File: src/rtl/program_sequencer_if.sv
// Instruction-memory bus between program_sequencer and the instruction memory.
//   imem_addr  : word address (write address in LOAD, fetch address in FETCH)
//   imem_wdata : write data
//   imem_we    : one-cycle write strobe
//   imem_rdata : read data, valid one cycle after imem_addr
// master = sequencer side, slave = memory side.
interface program_sequencer_if #(
  parameter int unsigned ADDR_W = 4
) ();
  logic [ADDR_W-1:0] imem_addr;
  logic [31:0]       imem_wdata;
  logic              imem_we;
  logic [31:0]       imem_rdata;

  modport master (
    output imem_addr,
    output imem_wdata,
    output imem_we,
    input  imem_rdata
  );

  modport slave (
    input  imem_addr,
    input  imem_wdata,
    input  imem_we,
    output imem_rdata
  );
endinterface

File: src/rtl/program_sequencer.sv
// program_sequencer: loads assembled instructions into instruction memory (prog=1) and
// runs the stored program against a 4x16 register file (prog=0).
// Ports:
//   clk, reset      : clock, synchronous active-high reset
//   prog            : 1 = load mode, 0 = run mode
//   inst            : assembled instruction {5'b0, op[2:0], 2'b0, src, 2'b0, dest, value[15:0]}
//   store_clk       : store strobe level; each rising edge stores one instruction
//   imem            : instruction memory bus (master side)
//   reg_sel/reg_out : display read port, reg_out = R[reg_sel]
//   pc, prog_len    : program counter, number of stored instructions (0..DEPTH)
//   state, halted   : FSM state code, HALT indicator
//   load_full       : sticky, store attempted with memory full
//   err_op          : sticky, undefined opcode executed
module program_sequencer #(
  parameter int unsigned ADDR_W = 4,
  parameter int unsigned DATA_W = 16
) (
  input  logic                clk,
  input  logic                reset,
  input  logic                prog,
  input  logic [31:0]         inst,
  input  logic                store_clk,
  program_sequencer_if.master imem,
  input  logic [1:0]          reg_sel,
  output logic [DATA_W-1:0]   reg_out,
  output logic [ADDR_W-1:0]   pc,
  output logic [ADDR_W:0]     prog_len,
  output logic [2:0]          state,
  output logic                halted,
  output logic                load_full,
  output logic                err_op
);

  localparam logic [ADDR_W:0] DepthL = (ADDR_W + 1)'(1 << ADDR_W);

  typedef enum logic [2:0] {
    StIdle  = 3'd0,
    StLoad  = 3'd1,
    StFetch = 3'd2,
    StWait  = 3'd3,
    StExec  = 3'd4,
    StHalt  = 3'd5
  } state_e;

  state_e              state_q, state_d;
  logic [ADDR_W-1:0]   pc_q, pc_d;
  logic [ADDR_W:0]     prog_len_q, prog_len_d;
  logic [31:0]         ir_q, ir_d;
  logic [DATA_W-1:0]   regs_q [4];
  logic [DATA_W-1:0]   regs_d [4];
  logic                store_q;
  logic                we_q, we_d;
  logic [31:0]         wdata_q, wdata_d;
  logic                load_full_q, load_full_d;
  logic                err_op_q, err_op_d;

  logic                store_evt;
  logic [2:0]          ir_op;
  logic [1:0]          ir_dest, ir_src;
  logic [DATA_W-1:0]   ir_val;
  logic [ADDR_W-1:0]   pc_next;
  logic                unused_ir;

  assign store_evt = store_clk & ~store_q;

  assign ir_op     = ir_q[26:24];
  assign ir_src    = ir_q[21:20];
  assign ir_dest   = ir_q[17:16];
  assign ir_val    = ir_q[DATA_W-1:0];
  assign unused_ir = ^{ir_q[31:27], ir_q[23:22], ir_q[19:18]};

  always_comb begin
    state_d     = state_q;
    pc_d        = pc_q;
    prog_len_d  = prog_len_q;
    ir_d        = ir_q;
    regs_d      = regs_q;
    we_d        = 1'b0;
    wdata_d     = wdata_q;
    load_full_d = load_full_q;
    err_op_d    = err_op_q;
    pc_next     = pc_q;

    unique case (state_q)
      StIdle: begin
        if (prog) begin
          state_d     = StLoad;
          prog_len_d  = '0;
          load_full_d = 1'b0;
        end else if (prog_len_q != '0) begin
          state_d = StFetch;
          pc_d    = '0;
        end
      end

      StLoad: begin
        // Count the word at the end of its write cycle so the address stays stable.
        if (we_q) begin
          prog_len_d = prog_len_q + (ADDR_W + 1)'(1);
        end
        if (store_evt) begin
          if (prog_len_q != DepthL) begin
            we_d    = 1'b1;
            wdata_d = inst;
          end else begin
            load_full_d = 1'b1;
          end
        end
        // Stay until any accepted or in-flight write has finished.
        if (!prog && !we_q && !we_d) begin
          if (prog_len_q != '0) begin
            state_d = StFetch;
            pc_d    = '0;
          end else begin
            state_d = StIdle;
          end
        end
      end

      StFetch: begin
        state_d = prog ? StLoad : StWait;
      end

      StWait: begin
        if (prog) begin
          state_d = StLoad;
        end else begin
          ir_d    = imem.imem_rdata;
          state_d = StExec;
        end
      end

      StExec: begin
        unique case (ir_op)
          3'd0: begin
            regs_d[ir_dest] = regs_q[ir_src] + ir_val;
            pc_next         = pc_q + ADDR_W'(1);
          end
          3'd7: begin
            pc_next = ir_val[ADDR_W-1:0];
          end
          default: begin
            pc_next  = pc_q + ADDR_W'(1);
            err_op_d = 1'b1;
          end
        endcase
        pc_d = pc_next;
        if (prog) begin
          state_d = StLoad;
        end else if ({1'b0, pc_next} >= prog_len_q) begin
          state_d = StHalt;
        end else begin
          state_d = StFetch;
        end
      end

      StHalt: begin
        if (prog) begin
          state_d = StLoad;
        end
      end

      default: begin
        state_d = StIdle;
      end
    endcase
  end

  always_ff @(posedge clk) begin
    if (reset) begin
      state_q     <= StIdle;
      pc_q        <= '0;
      prog_len_q  <= '0;
      ir_q        <= '0;
      regs_q      <= '{default: '0};
      store_q     <= 1'b0;
      we_q        <= 1'b0;
      wdata_q     <= '0;
      load_full_q <= 1'b0;
      err_op_q    <= 1'b0;
    end else begin
      state_q     <= state_d;
      pc_q        <= pc_d;
      prog_len_q  <= prog_len_d;
      ir_q        <= ir_d;
      regs_q      <= regs_d;
      store_q     <= store_clk;
      we_q        <= we_d;
      wdata_q     <= wdata_d;
      load_full_q <= load_full_d;
      err_op_q    <= err_op_d;
    end
  end

  always_comb begin
    imem.imem_addr = '0;
    if (state_q == StFetch) begin
      imem.imem_addr = pc_q;
    end else if (we_q) begin
      imem.imem_addr = prog_len_q[ADDR_W-1:0];
    end
  end

  assign imem.imem_we    = we_q;
  assign imem.imem_wdata = wdata_q;

  assign reg_out   = regs_q[reg_sel];
  assign pc        = pc_q;
  assign prog_len  = prog_len_q;
  assign state     = state_q;
  assign halted    = (state_q == StHalt);
  assign load_full = load_full_q;
  assign err_op    = err_op_q;

endmodule

File: src/flat_wrapper.sv
// flat-port wrapper written by rule: the top's interface ports become plain ports
module program_sequencer_flat 
#(
  parameter int unsigned ADDR_W = 4,
  parameter int unsigned DATA_W = 16
)
  (clk, reset, prog, inst, store_clk, reg_sel, reg_out, pc, prog_len, state, halted, load_full, err_op, imem_imem_addr, imem_imem_wdata, imem_imem_we, imem_imem_rdata);
  program_sequencer_if #(.ADDR_W(ADDR_W)) imem_i ();
  input  logic clk;
  input  logic reset;
  input  logic prog;
  input  logic [31:0] inst;
  input  logic store_clk;
  input  logic [1:0] reg_sel;
  output logic [DATA_W-1:0] reg_out;
  output logic [ADDR_W-1:0] pc;
  output logic [ADDR_W:0] prog_len;
  output logic [2:0] state;
  output logic halted;
  output logic load_full;
  output logic err_op;
  output wire logic [$bits(imem_i.imem_addr)-1:0] imem_imem_addr;
  output wire logic [$bits(imem_i.imem_wdata)-1:0] imem_imem_wdata;
  output wire logic [$bits(imem_i.imem_we)-1:0] imem_imem_we;
  input wire logic [$bits(imem_i.imem_rdata)-1:0] imem_imem_rdata;
  assign imem_imem_addr = imem_i.imem_addr;
  assign imem_imem_wdata = imem_i.imem_wdata;
  assign imem_imem_we = imem_i.imem_we;
  assign imem_i.imem_rdata = imem_imem_rdata;
  program_sequencer #(.ADDR_W(ADDR_W), .DATA_W(DATA_W)) u_core (.clk(clk), .reset(reset), .prog(prog), .inst(inst), .store_clk(store_clk), .imem(imem_i), .reg_sel(reg_sel), .reg_out(reg_out), .pc(pc), .prog_len(prog_len), .state(state), .halted(halted), .load_full(load_full), .err_op(err_op));
endmodule
File: config.mk
export PLATFORM = ihp-sg13g2
export DESIGN_NAME = program_sequencer_flat
export DESIGN_NICKNAME = d
export VERILOG_FILES = /design/src/rtl/program_sequencer_if.sv /design/src/rtl/program_sequencer.sv /design/src/flat_wrapper.sv
export SDC_FILE = /design/constraint.sdc
export NUM_CORES = 1
export LEC_CHECK = 0
export ABC_AREA = 1
export ABC_CLOCK_PERIOD_IN_PS = 2300
export CAP_MARGIN = 20
export CORE_MARGIN = 24
export CORE_UTILIZATION = 50
export CTS_CLUSTER_DIAMETER = 120
export DETAILED_ROUTE_END_ITERATION = 12
export DONT_BUFFER_PORTS = 1
export HOLD_SLACK_MARGIN = 0.08
export PLACE_DENSITY = 0.72
export SLEW_MARGIN = 20
export SYNTH_ARGS = -nofsm -noshare
export SYNTH_HDL_FRONTEND = slang
export SYNTH_SLANG_ARGS = --single-unit
File: constraint.sdc
create_clock -name clk -period 2.3 [get_ports clk]
set_input_delay 0.115 -clock clk [delete_from_list [all_inputs] [get_ports clk]]
set_output_delay 0.115 -clock clk [all_outputs]
set_load 0.03 [all_outputs]
* After elaboration in Yosys (flattened, before gate mapping) *
Index checks and enable logic that the tools add are counted.

operators by class
  multiply operators = 0
  divide/modulo/power cells = 0
  shift-type cells = 0
  bitwise operators = 8
  reduce and logical (&&, ||, !) cells = 21
  mux-type cells = 37
  add/sub/neg operators = 3
  equal/unequal tests = 15
  $lt $le $gt $ge = 5

operators with widths
  cell                 count
  $mux 16              5
  $bmux 16 s2          2
  $bwmux 64            1
  $demux 16 s2         1
  $mux 4               7
  $mux 3               7
  $pmux 3 s6           1
  $add 16x16->16       1
  $pmux 4 s3           1
  $reduce_and 3->1     4
  $mux 5               2
  $pmux 5 s2           1
  $eq 3x3->1 const B   3
  $ge 3x3->1 const B   3
  $not 2->3            3
  $ne 2x2->1 const B   4
  $eq 3x2->1 const B   2
  $logic_not 3->1      2
  $mux 1               6
  $ne 2x1->1 const B   3
  $reduce_and 2->1     3
  $add 5x1->5 const B  1
  $ge 4x5->1           1
  $ne 5x5->1 const B   1
  15 further kinds     24

word-level totals
  memories kept = 0
  bits in read-only memories = 0
  word-level logic and storage cells = 102
  bits in registers = 139
  RAM bits = 0
  output and inout bits = 68
  latch bits = 0

* Longest topological paths before layout *
  depth in word-level cells = 8
  gate-level depth with buffers = 26

* Worst setup path before layout *
Ideal clock, no wire load.

  path type = reg2reg
  start point = reg u_core.ir_q[20]
  end point = reg u_core.regs_q[14] (netlist name)
  arrival time = 1814 ps
  clock period less this slack = 1942 ps
  path buffers = 2
  setup time = 128 ps
  path slack = 358 ps
  stages on the path, launching flop included = 24
  data required time = 2172 ps
  cell sequence = dfrbpq_1 buf_16 buf_8 a21oi_2 o21ai_1 nand3_1 nor2b_1 nand2_2 nand2_2 nand2_2 nand3_1 nand3_1 nand2_2 nand2_2 nand2_2 nand3_1 nand2_2 nand3_1 nand2_2 nand3_1 nand2_2 nand2_2 xnor2_1 a21oi_1

on the way
  longest elaborated chain between the ends = 6

RTL lines
  element                                      RTL line                  RTL
  start, declared                              program_sequencer.sv:48   logic [31:0] ir_q, ir_d;
  start signal, assigned                       program_sequencer.sv:185  ir_q <= ir_d;
  $not 2->3 (implied by the code)              program_sequencer.sv:136  regs_d[ir_dest] = regs_q[ir_src] + ir_val;
  $bmux 16 s2                                  program_sequencer.sv:136
  $mux 16 (implied by the code) (2 in series)  program_sequencer.sv:136
  $add 16x16->16                               program_sequencer.sv:136
  $bwmux 64                                    program_sequencer.sv:136
  end signal, assigned                         program_sequencer.sv:186  regs_q <= regs_d;
  end, declared                                program_sequencer.sv:49   logic [DATA_W-1:0] regs_q [4];

Every way passes these cells. The select of a mux whose other input is x is not followed.
A chain may end at the register's enable or synchronous reset.

* Worst setup path after layout *
  start point = reg u_core.ir_q[20]
  end point = reg u_core.regs_q[46] (netlist name)

Same word-level chain as after synthesis.

==> results.sh <==
export IMPL_start_util=0.514
export IMPL_hpwl_mm=21.3
export IMPL_wl_metal2_mm=14.9
export IMPL_syn_cell_area_um2=13300
export IMPL_syn_inst=929
export IMPL_cts_tree="built"
export IMPL_tap_cells=0
export IMPL_numCtsBuffers=49
export IMPL_fmax_ghz=0.459
export IMPL_routed_via_count=7044
export IMPL_grt_pass1_wl_mm=45.7
export IMPL_drt_wl_total_mm=29.8
export IMPL_synth_cell_types=26
export IMPL_fillerInstances=1253
export IMPL_ctsHtreeMaxLevel=5
export IMPL_yosysMostFrequentCell="a21oi_1"
export IMPL_power_leakage_nw=669
export IMPL_relSlewSlack=0.781
export IMPL_fin_crit_ns=2.18
export IMPL_status="complete, but fails checks"
export IMPL_yosys_area_share_simple=0.131
export IMPL_first_iter_violations=434
export IMPL_drc=0
export IMPL_synth_compound_gate_area_share=0.270
export IMPL_ys_seq_area_frac=0.497
export IMPL_avgSynthCellArea_um2=14.3
export IMPL_drtPass1Iterations=4
export IMPL_synth_flop_cell="dfrbpq_1"
export IMPL_portBuffers=0
export IMPL_dr_wl_metal4_mm=1.07
export IMPL_tightestPinTransition_ns=0.550
export IMPL_ios=138
export IMPL_nNetsFinal=1277
export IMPL_antennaDiodeCount=0
export IMPL_cts_root_buffer="buf_8"
export IMPL_die_y_um=211
export IMPL_synth_top_area_share=0.497
export IMPL_yosys_top_cells_count="a21oi_1 (205), o21ai_1 (163), dfrbpq_1 (135)"
export IMPL_gp_congestion=0.577
export IMPL_ant_nets=0
export IMPL_num_rows=42
export IMPL_final_layout_size_suffix_gt1_frac=0.0685
export IMPL_ys_warn_count=1
export IMPL_wl_per_cell_um=24.6
export IMPL_drv_fanout=1
export IMPL_clkTransAtPathRegs_ns=0.03
export IMPL_grt_pass1_vias=6775
export IMPL_finalHoldViolCount=0
export IMPL_synth_mux_area_frac=0
export IMPL_via_per_inst=5.81
export IMPL_arrival_ns=2.42
export IMPL_dieArea_um2=44600
export IMPL_antenna_found_initial=0
export IMPL_synth_xor_area_frac=0.0142
export IMPL_slew_viol_final=0
export IMPL_worstHoldPathType="input pin to flip-flop"
export IMPL_hold_ws_ns=0.158
export IMPL_drv_cap=0
export IMPL_clk_path_buf_depth=3
export IMPL_finalSetupViolCount=0
export IMPL_ys_ff_latch=135
export IMPL_criticalPathCategory="flip-flop to flip-flop"
export IMPL_synth_comb_area_leader="compound AO/OA/AOI/OAI gates"
export IMPL_powerDensity_nw_per_um2=424
export IMPL_core_um2=25900
export IMPL_vdd_ir_drop_max_uv=9560
export IMPL_die_x_um=211
export IMPL_grt_util_all_layers=0.0885
export IMPL_wl_metal3_mm=13.7
export IMPL_violations="fanout limit"
export IMPL_overflow=0
export IMPL_synth_largest_area_cell="dfrbpq_1"
export IMPL_rsz0062_at_grt="yes"
export IMPL_post_route_period_util=0.947
export IMPL_worstPathRequired_ns=2.54
export IMPL_clkSinkCount=135
export IMPL_cp_end_kind="flip-flop"
export IMPL_grt_max_degree=34
export IMPL_path_max_fanout=7
export IMPL_clock_latency_ns=0.37
export IMPL_synthTopCellsByArea="dfrbpq_1 (50%), a21oi_1 (14%), o21ai_1 (11%)"
export IMPL_tns_ns=0
export IMPL_fin_skew_ns=0.00729
export IMPL_syn_to_final_growth_pct=27.9
export IMPL_crit_path_start_kind="flip-flop"
cell families after synthesis:
group | Yosys count
AOI/OAI and AO/OA | 390
and+or+nand+nor | 216
buffers and inverters | 174
DFF | 135
xor gates and xnor gates | 13
other | 1
layer usage:
| layer | part of all wire | global-route usage |
|---|---|---|
| Metal2 | 0.50 | 0.216 |
| Metal3 | 0.46 | 0.145 |
| Metal4 | 0.036 | 0 |
| Metal5 | 0.0022 | 0 |
worst paths after layout:
| path | startpoint | to | slack, ns | cells past startpoint |
|---|---|---|---|---|
| max reg2reg | u_core.ir_q[20]$_SDFFE_PP0P_ | u_core.regs_q[46]$_SDFFE_PP0P_ | 0.12 | 22 |
| min | prog | u_core.pc[1]$_SDFFE_PP0P_ | 0.16 | 5 |
| max | u_core.ir_q[20]$_SDFFE_PP0P_ | u_core.regs_q[46]$_SDFFE_PP0P_ | 0.12 | 22 |
| min reg2reg | u_core.ir_q[24]$_SDFFE_PP0P_ | u_core.ir_q[24]$_SDFFE_PP0P_ | 0.30 | 2 |
what timing repair did:
action / in CTS / in global routing
resized for setup: 0 / 14
endpoints found under the setup margin: 0 / 16
setup buffers: 0 / 6
hold buffers: 58 / 0
hold endpoints to repair: 72 / 0
cells in the final DEF (no fill, tap or decap), types with 5 or more instances in the layout:
cell type	instances
dlygate4sd3_1	58
buf_1	91
nor2_1	39
a21oi_1	201
dfrbpq_1	134
nand2_2	18
xor2_1	5
o21ai_1	163
a21oi_2	5
nor3_1	10
nand3_1	27
buf_2	6
a22oi_1	16
nand2_1	92
nor2b_1	13
nand2b_1	11
buf_16	16
buf_8	34
inv_1	115
tiehi	135
xnor2_1	8
stage by stage:
stage	utilization	area (µm²)	power, mW	std cells	setup WS, ns
2_1_floorplan	-	14300	4.08	1063	0.358
3_3_place_gp	0.557	14400	4.23	1090	0.125
3_5_place_dp	0.557	14400	4.24	1090	0.0610
4_1_cts	0.653	16900	7.23	1204	0.0368
5_1_grt	0.657	17000	7.47	1212	-0.0891
6_report	0.657	17000	7.23	1212	0.123
cell type report:
cell class	count	area, µm²	area share
tie cells	135	980	0.0575
multi-input cells	619	5570	0.327
inverters	110	624	0.0366
repair buffers	157	1700	0.0998
flip-flops and latches	135	6620	0.388
clock inverters	7	38.1	0.00224
clock buffers	49	1500	0.0883
critical path, stage by stage, from the launching register on:
cell and delay [ns]:
dfrbpq_2 0.22, buf_1 0.12, a21oi_1 0.08, o21ai_1 0.08, nand3_1 0.08, nor2b_1 0.17, nand2_2 0.07, nand2_2 0.05
nand2_2 0.05, nand3_1 0.07, nand3_1 0.12, nand2_2 0.07, nand2_2 0.06, nand2_2 0.04, nand3_1 0.11, nand2_2 0.06
nand3_1 0.10, nand2_2 0.05, nand3_1 0.11, nand2_2 0.05, nand2_2 0.05, xnor2_1 0.16, a21oi_1 0.10
flip-flops by register name (all words and copies together) (netlist names):
name	flops
u_core.regs_q	64
u_core.imem.imem_wdata	32
u_core.ir_q	23
u_core.prog_len	5
u_core.pc	4
u_core.state	3
u_core.err_op	1
u_core.imem.imem_we	1
u_core.load_full	1
u_core.store_q	1
where the power goes:
part | total [mW] | internal (mW) | switching, mW
combinational | 0.694 | 0.248 | 0.446
clock | 2.91 | 2.07 | 0.847
sequential | 3.62 | 3.41 | 0.216
total | 7.23 | 5.72 | 1.51
(Power assumes the default switching activity.)
